## config.mk

```make
export PLATFORM = asap7
export DESIGN_NAME = bcd_counter_display
export DESIGN_NICKNAME = d
export VERILOG_FILES = /design/src/rtl/bcd_disp_pkg.sv /design/src/rtl/bcd_counter_display_digit.sv /design/src/rtl/bcd_counter_display.sv
export SDC_FILE = /design/constraint.sdc
export NUM_CORES = 1
export LEC_CHECK = 0
export ABC_AREA = 1
export BUFFER_PORTS_ARGS = -buffer_cell BUFx3_ASAP7_75t_R
export CELL_PAD_IN_SITES_DETAIL_PLACEMENT = 2
export CELL_PAD_IN_SITES_GLOBAL_PLACEMENT = 2
export CORE_ASPECT_RATIO = 1.4
export CORE_MARGIN = 1.5
export CORE_UTILIZATION = 43
export CORNER = BC
export CTS_CLUSTER_DIAMETER = 20
export DETAILED_ROUTE_END_ITERATION = 12
export GPL_TIMING_DRIVEN = 0
export PLACE_DENSITY = 0.95
export SETUP_SLACK_MARGIN = 50.0
export SLEW_MARGIN = 10
export SYNTH_ARGS = -nofsm -noshare
export SYNTH_HDL_FRONTEND = slang
export SYNTH_HIERARCHICAL = 1
export SYNTH_MINIMUM_KEEP_SIZE = 0
export SYNTH_SLANG_ARGS = --single-unit
```

## constraint.sdc

```tcl
# times in ps, capacitances in fF
create_clock -name CLK100MHZ -period 580 [get_ports CLK100MHZ]
set_input_delay 29 -clock CLK100MHZ [delete_from_list [all_inputs] [get_ports CLK100MHZ]]
set_output_delay 29 -clock CLK100MHZ [all_outputs]
set_load 0.5 [all_outputs]
```

## src/rtl/bcd_disp_pkg.sv

```systemverilog
// Shared constants for the BCD counter display: active-low segment codes
// in {a,b,c,d,e,f,g} order and the BCD-to-segment decoder.
package bcd_disp_pkg;

  localparam logic [6:0] SEG_0     = 7'b0000001;
  localparam logic [6:0] SEG_1     = 7'b1001111;
  localparam logic [6:0] SEG_2     = 7'b0010010;
  localparam logic [6:0] SEG_3     = 7'b0000110;
  localparam logic [6:0] SEG_4     = 7'b1001100;
  localparam logic [6:0] SEG_5     = 7'b0100100;
  localparam logic [6:0] SEG_6     = 7'b0100000;
  localparam logic [6:0] SEG_7     = 7'b0001111;
  localparam logic [6:0] SEG_8     = 7'b0000000;
  localparam logic [6:0] SEG_9     = 7'b0000100;
  localparam logic [6:0] SEG_BLANK = 7'h7F;

  localparam int unsigned AN_W = 8;

  function automatic logic [6:0] seg7(input logic [3:0] i_bcd);
    case (i_bcd)
      4'd0:    return SEG_0;
      4'd1:    return SEG_1;
      4'd2:    return SEG_2;
      4'd3:    return SEG_3;
      4'd4:    return SEG_4;
      4'd5:    return SEG_5;
      4'd6:    return SEG_6;
      4'd7:    return SEG_7;
      4'd8:    return SEG_8;
      4'd9:    return SEG_9;
      default: return SEG_BLANK;
    endcase
  endfunction

endpackage

```

## src/rtl/bcd_counter_display_digit.sv

```systemverilog
// One registered BCD digit. Steps up or down when its carry/borrow input is
// set; carry/borrow outputs are combinational so a full chain settles in one cycle.
module bcd_digit
  import bcd_disp_pkg::*;
(
  input  logic       i_clk,
  input  logic       i_rst,
  input  logic       i_clr,
  input  logic       i_up_dn,
  input  logic       i_carry_in,
  input  logic       i_borrow_in,
  output logic [3:0] o_digit,
  output logic       o_carry_out,
  output logic       o_borrow_out
);

  logic [3:0] r_digit;
  logic       w_at9;
  logic       w_at0;

  // Anything at or above 9 rolls to 0 so a corrupted code self-heals.
  assign w_at9 = (r_digit >= 4'd9);
  assign w_at0 = (r_digit == 4'd0);

  assign o_carry_out  = i_up_dn & i_carry_in & w_at9;
  assign o_borrow_out = ~i_up_dn & i_borrow_in & w_at0;
  assign o_digit      = r_digit;

  always_ff @(posedge i_clk) begin
    if (i_rst) begin
      r_digit <= 4'd0;
    end else if (i_clr) begin
      r_digit <= 4'd0;
    end else if (i_up_dn && i_carry_in) begin
      r_digit <= w_at9 ? 4'd0 : r_digit + 4'd1;
    end else if (!i_up_dn && i_borrow_in) begin
      r_digit <= w_at0 ? 4'd9 : r_digit - 4'd1;
    end
  end

endmodule

```

## src/rtl/bcd_counter_display.sv

```systemverilog
// Prescaled multi-digit BCD up/down counter with a time-multiplexed,
// active-low 7-segment scan driver and optional leading-zero blanking.
module bcd_counter_display
  import bcd_disp_pkg::*;
#(
  parameter int unsigned CLK_FREQ_HZ = 100_000_000,
  parameter int unsigned TICK_HZ     = 1,
  parameter int unsigned REFRESH_HZ  = 1000,
  parameter int unsigned NUM_DIGITS  = 4,
  parameter int unsigned BLANK_LZ    = 1
) (
  input  logic                    CLK100MHZ,
  input  logic                    RST,
  input  logic                    EN,
  input  logic                    UP_DN,
  input  logic                    CLR,
  output logic [AN_W-1:0]         AN,
  output logic [6:0]              OUT,
  output logic [4*NUM_DIGITS-1:0] COUNT,
  output logic                    WRAP
);

  localparam int unsigned TICK_DIV   = CLK_FREQ_HZ / TICK_HZ;
  localparam int unsigned SCAN_RAW   = CLK_FREQ_HZ / (REFRESH_HZ * NUM_DIGITS);
  localparam int unsigned SCAN_DIV   = (SCAN_RAW < 1) ? 1 : SCAN_RAW;
  localparam int unsigned PRE_W      = (TICK_DIV > 1) ? $clog2(TICK_DIV) : 1;
  localparam int unsigned SCAN_W     = (SCAN_DIV > 1) ? $clog2(SCAN_DIV) : 1;
  localparam int unsigned IDX_W      = (NUM_DIGITS > 1) ? $clog2(NUM_DIGITS) : 1;

  logic [PRE_W-1:0]  r_presc;
  logic [SCAN_W-1:0] r_scan_div;
  logic [IDX_W-1:0]  r_idx;
  logic              r_wrap;
  logic [AN_W-1:0]   r_an;
  logic [6:0]        r_out;

  logic              w_tick;
  logic              w_step;
  logic              w_scan_tc;
  logic              w_carry  [NUM_DIGITS+1];
  logic              w_borrow [NUM_DIGITS+1];
  logic [3:0]        w_digit  [NUM_DIGITS];
  logic [NUM_DIGITS:0] w_allz;
  logic [3:0]        w_cur;
  logic              w_blank;

  assign w_tick    = (r_presc == PRE_W'(TICK_DIV - 1));
  assign w_step    = w_tick & EN;
  assign w_scan_tc = (r_scan_div == SCAN_W'(SCAN_DIV - 1));

  always_ff @(posedge CLK100MHZ) begin
    if (RST) begin
      r_presc <= '0;
    end else if (CLR || w_tick) begin
      r_presc <= '0;
    end else begin
      r_presc <= r_presc + PRE_W'(1);
    end
  end

  assign w_carry[0]  = w_step;
  assign w_borrow[0] = w_step;

  for (genvar g = 0; g < NUM_DIGITS; g++) begin : g_digit
    bcd_digit u_digit (
      .i_clk        (CLK100MHZ),
      .i_rst        (RST),
      .i_clr        (CLR),
      .i_up_dn      (UP_DN),
      .i_carry_in   (w_carry[g]),
      .i_borrow_in  (w_borrow[g]),
      .o_digit      (w_digit[g]),
      .o_carry_out  (w_carry[g+1]),
      .o_borrow_out (w_borrow[g+1])
    );
    assign COUNT[4*g +: 4] = w_digit[g];
  end

  // A carry or borrow falling off the top digit is the rollover.
  always_ff @(posedge CLK100MHZ) begin
    if (RST || CLR) begin
      r_wrap <= 1'b0;
    end else begin
      r_wrap <= w_carry[NUM_DIGITS] | w_borrow[NUM_DIGITS];
    end
  end

  always_ff @(posedge CLK100MHZ) begin
    if (RST) begin
      r_scan_div <= '0;
      r_idx      <= '0;
    end else if (w_scan_tc) begin
      r_scan_div <= '0;
      r_idx      <= (r_idx == IDX_W'(NUM_DIGITS - 1)) ? '0 : r_idx + IDX_W'(1);
    end else begin
      r_scan_div <= r_scan_div + SCAN_W'(1);
    end
  end

  // w_allz[i] is set when digits i..NUM_DIGITS-1 are all zero.
  always_comb begin
    w_allz = '0;
    w_allz[NUM_DIGITS] = 1'b1;
    for (int i = NUM_DIGITS - 1; i >= 0; i--) begin
      w_allz[i] = w_allz[i+1] & (w_digit[i] == 4'd0);
    end
  end

  always_comb begin
    w_cur   = 4'd0;
    w_blank = 1'b0;
    for (int i = 0; i < NUM_DIGITS; i++) begin
      if (r_idx == IDX_W'(i)) begin
        w_cur   = w_digit[i];
        w_blank = (BLANK_LZ != 0) && (i != 0) && w_allz[i];
      end
    end
  end

  always_ff @(posedge CLK100MHZ) begin
    if (RST) begin
      r_an  <= {AN_W{1'b1}};
      r_out <= SEG_BLANK;
    end else begin
      r_an  <= ~(AN_W'(1) << r_idx);
      r_out <= w_blank ? SEG_BLANK : seg7(w_cur);
    end
  end

  assign AN   = r_an;
  assign OUT  = r_out;
  assign WRAP = r_wrap;

endmodule
```

==> reports/qor.yml, run 1 <==
post-route-period-util: 0.654
cp_data_arrival_time_ps: 419
cts_resized: 0
cts-root-buf: "BUFx4"
ios: 37
drive_gt1_frac: 0.269
p_int_mw: 0.276
rows: 56
core_area_sq_um: 165
ys_top_cells_by_count: "89 x INVx1, 83 x NAND2x1, 72 x DFFHQNx1, 56 x NOR2x1, 48 x AOI21x1"
tightestPinTransition_ps: 51.7
placed_cell_area_sq_um: 78.1
yosysWarningCount: 36
drtPass1Iterations: 3
worstPathRequired_ps: 619
diodes: 0
synthDistinctLibCells: 30
fmax_ghz: 2.64
drcViolationCount: 0
hold_path.class: "input port to flip-flop"
synthTopCellsByArea: "DFFHQNx1 29%, NAND2x1 10%, AOI21x1 7.8%, NOR2x1 6.8%, INVx1 5.4%"
drv_cap: 0
setup_violations: 0
final_area_sq_um: 80.2
cts_setup_buffers: 0
finalWeightedCongestion: 0.505
ys.flop_type: "DFFHQNx1"
use_m3: 0.189
drtAntennaViolNets: 0
grtUsagem2: 0.131
hpwl_mm: 1.23
synth_area_per_cell_sq_um: 0.122
grt_pass1_vias: 5080
cp_max_fo: 10
worstSetupPathType: "flip-flop to flip-flop"
vias: 4630
layout.nets: 642
synth_largest_area_cell: "DFFHQNx1"
cts_buffer_depth: 2
cts_sinks: 72
clockPowerShare: 0.430
layout_setup_ws_ps: 201
startpoint_type: "flip-flop"
drv_slew: 0
end_kind: "flip-flop"
yosysMostFrequentCell: "INVx1"
synth.top_cell.area_share: 0.292
die_w_um: 13.9
netlist_area_sq_um: 71.9
min_period_ps: 379
power.density_mw_per_mm2: 4480
cts_hold_buf: 0
use_m4: 0.0142
async_flop_share: 0
cts-buffers-inserted: 9
dr.first_iter.drc_count: 45
synth-seq-area-share: 0.292
wl_mm: 1.51
clk_pin_slew_ps: 20
grt_overflow: 0
dp.cells: 738
dp_slack_ps: 202
power_frac_seq: 0.524
ir_worst_vdd_v: 0.00172
pwr-share-comb: 0.046
grt_max_degree: 13
power_mw: 0.360
wl_per_cell_um: 2.00
grt_use_total: 0.0741
die-height_um: 18.3
switching_power_mw: 0.0830
ys_seq_elements: 72
p_leak_nw: 52.8
via_per_inst: 6.14
syn_inst: 591
finalNonFillerCells: 754
relSlewSlack: 0.838
grt_busiest_layer: "M3"
rsz0062_at_grt: "no"
die-area_sq_um: 255
cts_tree: "done"
areaGrowthSynthToFinish_pct: 11.5
initial_core_util: 0.436
status: "complete, no violations"
setup_tns_ps: 0
grt_pass1_wl_mm: 2.48
clk_latency_ps: 48
io_buffer_count: 32
clock_skew_ps: 3.70
hold_viol: 0
h-tree-depth: 3
power.share.switching: 0.231
==> cell families (layout without fill, tap and decap cells) <==
| group | after synthesis | count (layout) | share of synthesized area |
|---|---|---|---|
| other cells | 1 | 4 | 0.000608 |
| xor+xnor | 22 | 22 | 0.0490 |
| flops | 72 | 72 | 0.292 |
| simple gates | 271 | 271 | 0.399 |
| compound gates | 105 | 105 | 0.161 |
| buf+inv | 120 | 168 | 0.0989 |
==> flip-flops by register name (all words and copies together) (netlist names) <==
signal / cells
r_presc: 27
g_digit.u_digit/o_digit: 16
r_scan_div: 15
OUT: 7
AN: 4
r_idx: 2
WRAP: 1
==> cell usage in the layout, fill, tap and decap left out, drive strengths merged, types with 5 or more instances in the layout <==
cell type  count
AO21          22
AND4          13
DFFHQN        72
AND3          18
NOR2          81
XOR2          17
AOI21         48
XNOR2          5
AND2          22
OR2            7
NOR3          14
NAND2         95
OAI21         30
INV          107
NAND3         13
BUF           61
OR4            6
==> routing by layer <==
layer / vias to the layer above / wire [um]
M7: - / 0
M6: 0 / 0
M5: 0 / 26
M4: 29 / 38
M3: 83 / 922
M2: 2585 / 524
M1: 1933 / -
==> power groups by stage <==
stage               combinational (mW)  sequential, mW  clock (mW)
finish                          0.0167           0.188       0.155
CTS                             0.0169           0.188       0.157
detailed placement              0.0168           0.195           0
global placement                0.0164           0.195           0
global route                    0.0176           0.188       0.162
floorplan                       0.0123           0.195           0
==> cell type report <==
cell class | count | area, sq um
well taps | 112 | 3.27
clock buffers | 13 | 1.82
clock inverters | 3 | 0.219
multi-input cells | 398 | 43.8
inverters | 104 | 4.83
repair buffers | 32 | 2.80
fillers | 1057 | 84.8
plain buffers | 16 | 2.29
tie cells | 4 | 0.175
flip-flops and latches | 72 | 21.0
==> final timing paths <==
kind                     from                       endpoint  slack [ps]  depth (start not counted)
hold / removal            CLR                           WRAP           7                          3
hold reg to reg   r_presc[26]                    r_presc[26]          46                          2
setup reg to reg   r_presc[4]  g_digit[3].u_digit/o_digit[2]         201                         20
setup / recovery   r_presc[4]  g_digit[3].u_digit/o_digit[2]         201                         20
==> stage by stage <==
| step | utilization | hold WS [ps] |
|---|---|---|
| 6_report | 0.486 | 7.02 |
| 5_1_grt | 0.486 | 6.37 |
| 4_1_cts | 0.486 | 5.56 |
| 3_5_place_dp | 0.474 | 45.4 |
| 3_3_place_gp | 0.474 | 44.2 |
| 2_1_floorplan | - | 39.3 |
==> worst max-delay path, stage by stage (launching register included) <==
cell	delay, ps
DFFHQNx1	50
NOR2x1	16
NAND2x1	14
NOR2x2	20
BUFx12f	20
AND4x1	32
AND2x4	22
INVx3	10
NOR2x2	10
AND2x4	19
INVx3	10
NOR2x2	10
AND2x4	19
INVx3	10
NOR2x2	11
AND2x4	20
INVx3	10
NAND2x2	12
INVx1	15
AO21x1	21
AOI21x1	10
No activity file was read; power rests on OpenSTA's default activity.
==> run 2, diff against run 1 <==
--- a/config.mk
+++ b/config.mk
@@ -5,18 +5,18 @@
 export SDC_FILE = /design/constraint.sdc
 export NUM_CORES = 1
 export LEC_CHECK = 0
-export ABC_AREA = 1
+export ABC_AREA = 0
 export BUFFER_PORTS_ARGS = -buffer_cell BUFx3_ASAP7_75t_R
 export CELL_PAD_IN_SITES_DETAIL_PLACEMENT = 2
 export CELL_PAD_IN_SITES_GLOBAL_PLACEMENT = 2
 export CORE_ASPECT_RATIO = 1.4
 export CORE_MARGIN = 1.5
-export CORE_UTILIZATION = 43
+export CORE_UTILIZATION = 36
 export CORNER = BC
 export CTS_CLUSTER_DIAMETER = 20
 export DETAILED_ROUTE_END_ITERATION = 12
 export GPL_TIMING_DRIVEN = 0
-export PLACE_DENSITY = 0.95
+export PLACE_DENSITY = 0.87
 export SETUP_SLACK_MARGIN = 50.0
 export SLEW_MARGIN = 10
 export SYNTH_ARGS = -nofsm -noshare
==> constraint.sdc (replaced) <==
# times in ps, capacitances in fF
create_clock -name CLK100MHZ -period 320 [get_ports CLK100MHZ]
set_input_delay 16 -clock CLK100MHZ [delete_from_list [all_inputs] [get_ports CLK100MHZ]]
set_output_delay 16 -clock CLK100MHZ [all_outputs]
set_load 0.5 [all_outputs]
==> run 2 against run 1 <==
Compared with the run above:
- global-route usage is 0.68 points lower
- clock-buffer cell count is 1 lower
- critical path type unchanged
- hold slack better by 0.21 ps
- the flow now finishes with violations (setup timing)
- sequential cell count stayed put
==> reports/qor.yml, run 2 <==
grt_pass1_wl_mm: 2.31  # -6.8%
netlist_area_sq_um: 61.9  # -14%
drtAntennaViolNets: 0  # unchanged
clk_latency_ps: 47  # about the same
tightestPinTransition_ps: 83.3  # +31.5 ps
synth_area_per_cell_sq_um: 0.127  # +4.6%
cts_tree: "done"
ios: 37  # unchanged
drtPass1Iterations: 4  # +1
cts-buffers-inserted: 9  # unchanged
async_flop_share: 0  # unchanged
finalWeightedCongestion: 0.529  # +4.7%
grt_use_total: 0.0673  # -0.00682
synth-seq-area-share: 0.339  # +0.0475
synthTopCellsByArea: "DFFHQNx1 34%, AND3x1 6.2%, NAND2x1 5.8%, OR3x1 4.1%, AO21x1 3.7%"
p_int_mw: 0.481  # +74%
ys.flop_type: "DFFHQNx1"
cts_buffer_depth: 2  # unchanged
wl_mm: 1.44  # -4.4%
seqCellArea_sq_um: 21.0  # unchanged
power.share.switching: 0.240  # +0.00903
areaGrowthSynthToFinish_pct: 18.5
cp_max_fo: 6  # -4
reg2reg_to: "g_digit[3].u_digit/o_digit[3]"
initial_core_util: 0.365  # -0.0712
drv_cap: 0  # unchanged
layout_setup_ws_ps: -45.8  # -247 ps
synth.top_cell.area_share: 0.339  # +0.0475
io_buffer_count: 32  # unchanged
drive_gt1_frac: 0.362  # +0.0926
die-height_um: 18.5  # +1.1%
grt_overflow: 0  # unchanged
final_area_sq_um: 73.3  # -8.6%
yosysWarningCount: 36  # unchanged
cts_sinks: 72  # unchanged
fmax_ghz: 2.73  # +3.6%
rows: 57  # +1.8%
cp_data_arrival_time_ps: 403  # -16 ps
r2r-start: "r_presc[12]"
clk_pin_slew_ps: 19  # about the same
ys_seq_elements: 72  # unchanged
worstPathRequired_ps: 357  # -262 ps
relSlewSlack: 0.740  # -0.0985
grt_pass1_vias: 4731  # -6.9%
diodes: 0  # unchanged
ir_worst_vdd_v: 0.00409  # +140%
final_cell_mix: "72 x DFFHQNx1, 65 x BUFx3, 47 x INVx1"
power_frac_seq: 0.541  # +0.017
hpwl_mm: 1.05  # -15%
grt_max_degree: 29  # +16
die_w_um: 14.1  # +1.1%
wl_per_cell_um: 2.11  # +5.5%
p_leak_nw: 52.2  # -1.0%
placed_cell_area_sq_um: 68.5  # -12%
largest_reg_flops: 27  # unchanged
h-tree-depth: 3  # unchanged
rsz0062_at_grt: "yes"
reg2regPathDepth: 17  # -15%
clock_skew_ps: 3.07  # -0.627 ps
pwr-share-comb: 0.049  # +0.003
synthDistinctLibCells: 38  # +27%
regToRegSetupSlack_ps: -46  # -247 ps
startpoint_type: "flip-flop"
post-route-period-util: 1.14  # +0.489
worstSetupPathType: "flip-flop to flip-flop"
drcViolationCount: 0  # unchanged
core_area_sq_um: 170  # +2.8%
power.density_mw_per_mm2: 8620  # +92%
setup_tns_ps: -235  # -235 ps
multi_input_area_sq_um: 35.6  # -19%
min_period_ps: 366  # -13.3 ps
ys_top_cells_by_count: "72 x DFFHQNx1, 50 x INVx1, 44 x AND3x1, 41 x NAND2x1, 29 x OR3x1"
syn_inst: 486  # -18%
hold_start: "RST"
cts-root-buf: "BUFx4"
layout_commonest_cell: "DFFHQNx1"
whs_path_depth: 4  # +1
die-area_sq_um: 261  # +2.2%
dr.first_iter.drc_count: 66  # +47%
dp_slack_ps: -90.8  # -293 ps
vias: 4589  # -0.89%
clockPowerShare: 0.410  # -0.020
layout.nets: 570  # -11%
regMostFlops: "r_presc"
min_to: "g_digit[1].u_digit/o_digit[1]"
violations: "setup timing"
hold_slack_ps: 7.23  # +0.205 ps
status: "finished with violations"
via_per_inst: 6.72  # +9.4%
drv_slew: 0  # unchanged
end_kind: "flip-flop"
setup_violations: 9  # +9
yosysMostFrequentCell: "DFFHQNx1"
switching_power_mw: 0.152  # +83%
hold_viol: 0  # unchanged
nFillCells: 1099  # +4.0%
synth_largest_area_cell: "DFFHQNx1"
hold_path.class: "input port to flip-flop"
run 2: cell types whose count changed in the layout (fill, tap and decap cells not counted), sizes merged, moves of 13 or more:
cell,previous run,this run
AND3,18,49
AOI21,48,14
BUF,61,105
INV,107,61
NAND2,95,41
NAND3,13,0
NOR2,81,9
OAI21,30,9
OR3,2,29
OR4,6,22
XOR2,17,4
run 2: worst max path at each step:
stage                     depth (start not counted)                            end   startpoint  slack, ps
final                                            17  g_digit[3].u_digit/o_digit[3]  r_presc[12]        -46
after detailed placement                         18  g_digit[3].u_digit/o_digit[0]   r_presc[0]        -91
after CTS                                        18  g_digit[3].u_digit/o_digit[3]   r_presc[4]        -45
after global placement                           18  g_digit[3].u_digit/o_digit[0]   r_presc[0]        -87
after global routing                             17  g_digit[3].u_digit/o_digit[3]  r_presc[12]        -57
after floorplan                                  18  g_digit[3].u_digit/o_digit[0]   r_presc[0]        -46
run 2: cells by family after synthesis:
group | synth area share
other cells | 0.000707
compound gates | 0.180
simple gates | 0.341
buf+inv | 0.0905
xor+xnor | 0.0476
flops | 0.339
run 2: metrics by stage:
| stage | instances | total power [mW] | utilization |
|---|---|---|---|
| after floorplan | 489 | 0.373 | - |
| after global placement | 635 | 0.383 | 0.404 |
| after detailed placement | 635 | 0.384 | 0.404 |
| after CTS | 671 | 0.635 | 0.426 |
| after global routing | 683 | 0.646 | 0.432 |
| final | 683 | 0.632 | 0.432 |
run 2: per-layer routing:
layer,track usage,routed length (um)
M6,0,0
M5,0.0154,27
M7,0,0
M4,0.0140,52
M3,0.162,835
M2,0.129,529
run 2: power groups by stage:
| stage | Clock [mW] | Sequential, mW | Combinational (mW) |
|---|---|---|---|
| after global placement | 0 | 0.355 | 0.0281 |
| after floorplan | 0 | 0.355 | 0.0184 |
| after CTS | 0.262 | 0.342 | 0.0307 |
| after detailed placement | 0 | 0.355 | 0.0286 |
| after global routing | 0.271 | 0.342 | 0.0327 |
| final | 0.259 | 0.342 | 0.0310 |
run 2: worst max-delay path, stage by stage (launching register included):
cell and delay (ps):
DFFHQNx1 44, AND4x1 24, AND5x1 29, AND5x2 32
AND2x4 16, NAND2x2 7, OR3x1 27, INVx2 11
NAND2x2 7, OR3x1 28, INVx2 11, NAND2x2 7
OR3x1 27, INVx2 11, NAND2x2 11, OR4x1 30
AO21x1 18, AOI221x1 11
run 2: timing repair:
action,CTS,global route
setup endpoints to repair,13,13
hold endpoints to repair,8,0
hold buffers,3,0
resized for setup,0,3
setup buffers,18,12
pin swaps,13,15
run 2: area by class of cell:
type,count,area share
buffer,28,0.0402
clock buffer,12,0.0211
clock inverter,3,0.00378
inverter,58,0.0368
multi-input combinational,327,0.485
sequential,72,0.286
tap,114,0.0453
tie,4,0.00239
timing repair buffer,65,0.0786
==> run 3, diff against run 2 <==
--- a/config.mk
+++ b/config.mk
@@ -11,16 +11,15 @@
 export CELL_PAD_IN_SITES_GLOBAL_PLACEMENT = 2
 export CORE_ASPECT_RATIO = 1.4
 export CORE_MARGIN = 1.5
-export CORE_UTILIZATION = 36
+export CORE_UTILIZATION = 35
 export CORNER = BC
 export CTS_CLUSTER_DIAMETER = 20
 export DETAILED_ROUTE_END_ITERATION = 12
 export GPL_TIMING_DRIVEN = 0
-export PLACE_DENSITY = 0.87
+export PLACE_DENSITY = 0.86
 export SETUP_SLACK_MARGIN = 50.0
 export SLEW_MARGIN = 10
 export SYNTH_ARGS = -nofsm -noshare
 export SYNTH_HDL_FRONTEND = slang
-export SYNTH_HIERARCHICAL = 1
-export SYNTH_MINIMUM_KEEP_SIZE = 0
 export SYNTH_SLANG_ARGS = --single-unit
+export TNS_END_PERCENT = 5
==> run 3 against run 2 <==
Compared with the run above:
- the run now ends clean
- routed wire length rose by 0.69%
- final cell count fell by 1.2%
- hold slack got worse by 1.1 ps
- utilization fell by 2.0 points
- first-iteration DRC count rose by 12%
- synthesized area fell by 1.5%
- total power rose by 10%
- combinational power fell by 11%
- critical endpoint is now r_presc[26]
==> reports/qor.yml, run 3 <==
cts-buffers-inserted: 9  # unchanged
syn_inst: 501  # +3.1%
dp_slack_ps: 31.0  # +122 ps
synth_comb_area_leader: "simple AND/OR/NAND/NOR gates"
startpoint_type: "flip-flop"
cts_tree: "done"
yosysWarningCount: 1  # -97%
async_flop_share: 0  # unchanged
drv_cap: 0  # unchanged
ios: 37  # unchanged
grt_overflow: 0  # unchanged
clk_latency_ps: 49  # +2 ps
synth_largest_area_cell: "DFFHQNx1"
regMostFlops: "r_presc"
layout_setup_ws_ps: 55.3  # +101 ps
die-height_um: 18.6  # +0.55%
finalWeightedCongestion: 0.548  # +3.6%
diodes: 0  # unchanged
pwr-share-comb: 0.040  # -0.009
dr.first_iter.drc_count: 74  # +12%
hold_slack_ps: 6.17  # -1.06 ps
io_buffer_count: 30  # -6.3%
wl_per_cell_um: 2.15  # +1.9%
cp_max_fo: 7  # +1
ys_seq_elements: 72  # unchanged
synth-seq-area-share: 0.344  # +0.00520
areaGrowthSynthToFinish_pct: 15.8
cp_data_arrival_time_ps: 306  # -97 ps
yosys.area_share.xor_xnor: 0.0397  # -0.00788
drive_gt1_frac: 0.335  # -0.0269
finalNonFillerCells: 675  # -1.2%
ys_top_cells_by_count: "72 x DFFHQNx1, 48 x AND3x1, 48 x NAND2x1, 45 x INVx1, 33 x BUFx2"
placed_cell_area_sq_um: 67.0  # -2.2%
p_leak_nw: 49.0  # -6.3%
dp.cells: 648  # +2.0%
power.share.switching: 0.233  # -0.00705
final_cell_mix: "70 x DFFHQNx1, 48 x NAND2x1, 48 x AND3x1"
via_per_inst: 6.84  # +1.7%
core_area_sq_um: 171  # +0.98%
synthAdderAreaFrac: 0  # unchanged
setup_violations: 0  # -9
wl_mm: 1.45  # +0.69%
final_core_util: 0.412  # -0.0203
clk_pin_slew_ps: 21  # +2 ps
final_area_sq_um: 70.6  # -3.8%
synth-compound-area-share: 0.169  # -0.0111
min_period_ps: 265  # -101 ps
status: "complete, no violations"
grt_use_total: 0.0678  # +0.000545
layout_commonest_cell: "DFFHQNx1"
grt_pass1_wl_mm: 2.31  # about the same
ys.flop_type: "DFFHQNx1"
layout.nets: 561  # -1.6%
synth.top_cell.area_share: 0.344  # +0.00520
cts_buffer_depth: 2  # unchanged
vias: 4614  # +0.54%
worstSetupPathType: "flip-flop to flip-flop"
grt_max_degree: 15  # -48%
synthTopCellsByArea: "DFFHQNx1 34%, AND3x1 6.9%, NAND2x1 6.9%, AO21x1 4.4%, BUFx2 3.9%"
power_frac_seq: 0.490  # -0.051
worstPathRequired_ps: 361  # +4 ps
cts-root-buf: "BUFx4"
setup_tns_ps: 0  # +235 ps
post-route-period-util: 0.827  # -0.316
largest_reg_flops: 27  # unchanged
clock_skew_ps: 4.17  # +1.11 ps
h-tree-depth: 3  # unchanged
synthSimpleGateAreaFrac: 0.369  # +0.0277
tightestPinTransition_ps: 63.2  # -20.1 ps
synth_area_per_cell_sq_um: 0.122  # -4.5%
switching_power_mw: 0.162  # +7.0%
drtAntennaViolNets: 0  # unchanged
power_mw: 0.697  # +10%
drtPass1Iterations: 3  # -1
grt_pass1_vias: 4742  # +0.23%
drv_slew: 0  # unchanged
ir_worst_vdd_v: 0.00439  # +7.4%
die_w_um: 14.2  # +0.51%
hpwl_mm: 1.10  # +5.5%
rows: 57  # unchanged
fmax_ghz: 3.78  # +38%
hold_path.class: "input port to flip-flop"
end_kind: "flip-flop"
die-area_sq_um: 263  # +1.1%
p_int_mw: 0.535  # +11%
rsz0062_at_grt: "yes"
clockPowerShare: 0.470  # +0.060
drcViolationCount: 0  # unchanged
relSlewSlack: 0.802  # +0.0627
synthDistinctLibCells: 39  # +2.6%
yosysMostFrequentCell: "DFFHQNx1"
power.density_mw_per_mm2: 9880  # +15%
initial_core_util: 0.356  # -0.00900
netlist_area_sq_um: 60.9  # -1.5%
hold_viol: 0  # unchanged
cts_sinks: 72  # unchanged
[run 3: cell count changes after synthesis, sizes merged, moves of 6 or more]
cell and delta:
OA211 +8, BUF +7, OR4 -9, NAND2 +7, NOR2 +13, INV -13, AND2 -7, XNOR2 -6
OR2 +8, AND4 +7, AND5 -9, AOI211 -7
[run 3: final cells by class]
cell class,instances,area (sq um)
fillers,1105,101
multi-input cells,348,35.3
flip-flops and latches,72,21.0
repair buffers,41,3.62
well taps,114,3.32
plain buffers,35,2.71
clock buffers,12,2.03
inverters,45,1.97
clock inverters,4,0.452
tie cells,4,0.175
[run 3: worst paths after layout]
path               from                            end  slack (ps)  cells past startpoint
max reg2reg  r_presc[0]                    r_presc[26]          55                      8
min               UP_DN  g_digit[0].u_digit.o_digit[2]           6                      3
min reg2reg  r_presc[7]                     r_presc[7]          46                      2
max          r_presc[0]                    r_presc[26]          55                      8
[run 3: logic make-up (layout without fill, tap and decap cells)]
kind of cell,after synthesis,count (layout)
compound gates,94,94
flops,72,72
buf+inv,80,137
xor+xnor,15,15
simple gates,239,239
other cells,1,4
[run 3: power by group through the flow]
stage | Combinational (mW) | Sequential, mW | Clock (mW)
floorplan | 0.0196 | 0.355 | 0
global placement | 0.0258 | 0.355 | 0
detailed placement | 0.0262 | 0.355 | 0
CTS | 0.0280 | 0.342 | 0.332
global route | 0.0294 | 0.342 | 0.340
finish | 0.0277 | 0.342 | 0.328
[run 3: metal layers]
| metal | global-route usage | routed length, um | vias up |
|---|---|---|---|
| M7 | 0 | 0 | - |
| M6 | 0 | 0 | 0 |
| M5 | 0.0182 | 37 | 0 |
| M4 | 0.0183 | 59 | 38 |
| M3 | 0.166 | 845 | 138 |
| M2 | 0.121 | 511 | 2586 |
| M1 | - | - | 1852 |
[run 3: timing repair]
action | 4_1_cts | 5_1_grt
pin swaps | 3 | 3
setup buffers | 7 | 2
setup endpoints to repair | 9 | 5
resized for setup | 3 | 1
gates cloned | 0 | 0
hold endpoints to repair | 6 | 0
hold buffers | 2 | 0
[run 3: critical path: stages, from the launching register on]
cell and delay [ps]:
DFFHQNx2 44, OR4x1 30, BUFx6f 15, OR5x2 40, OR5x1 31, BUFx6f 17, OR5x1 43, OAI21x1 13
AND3x2 21
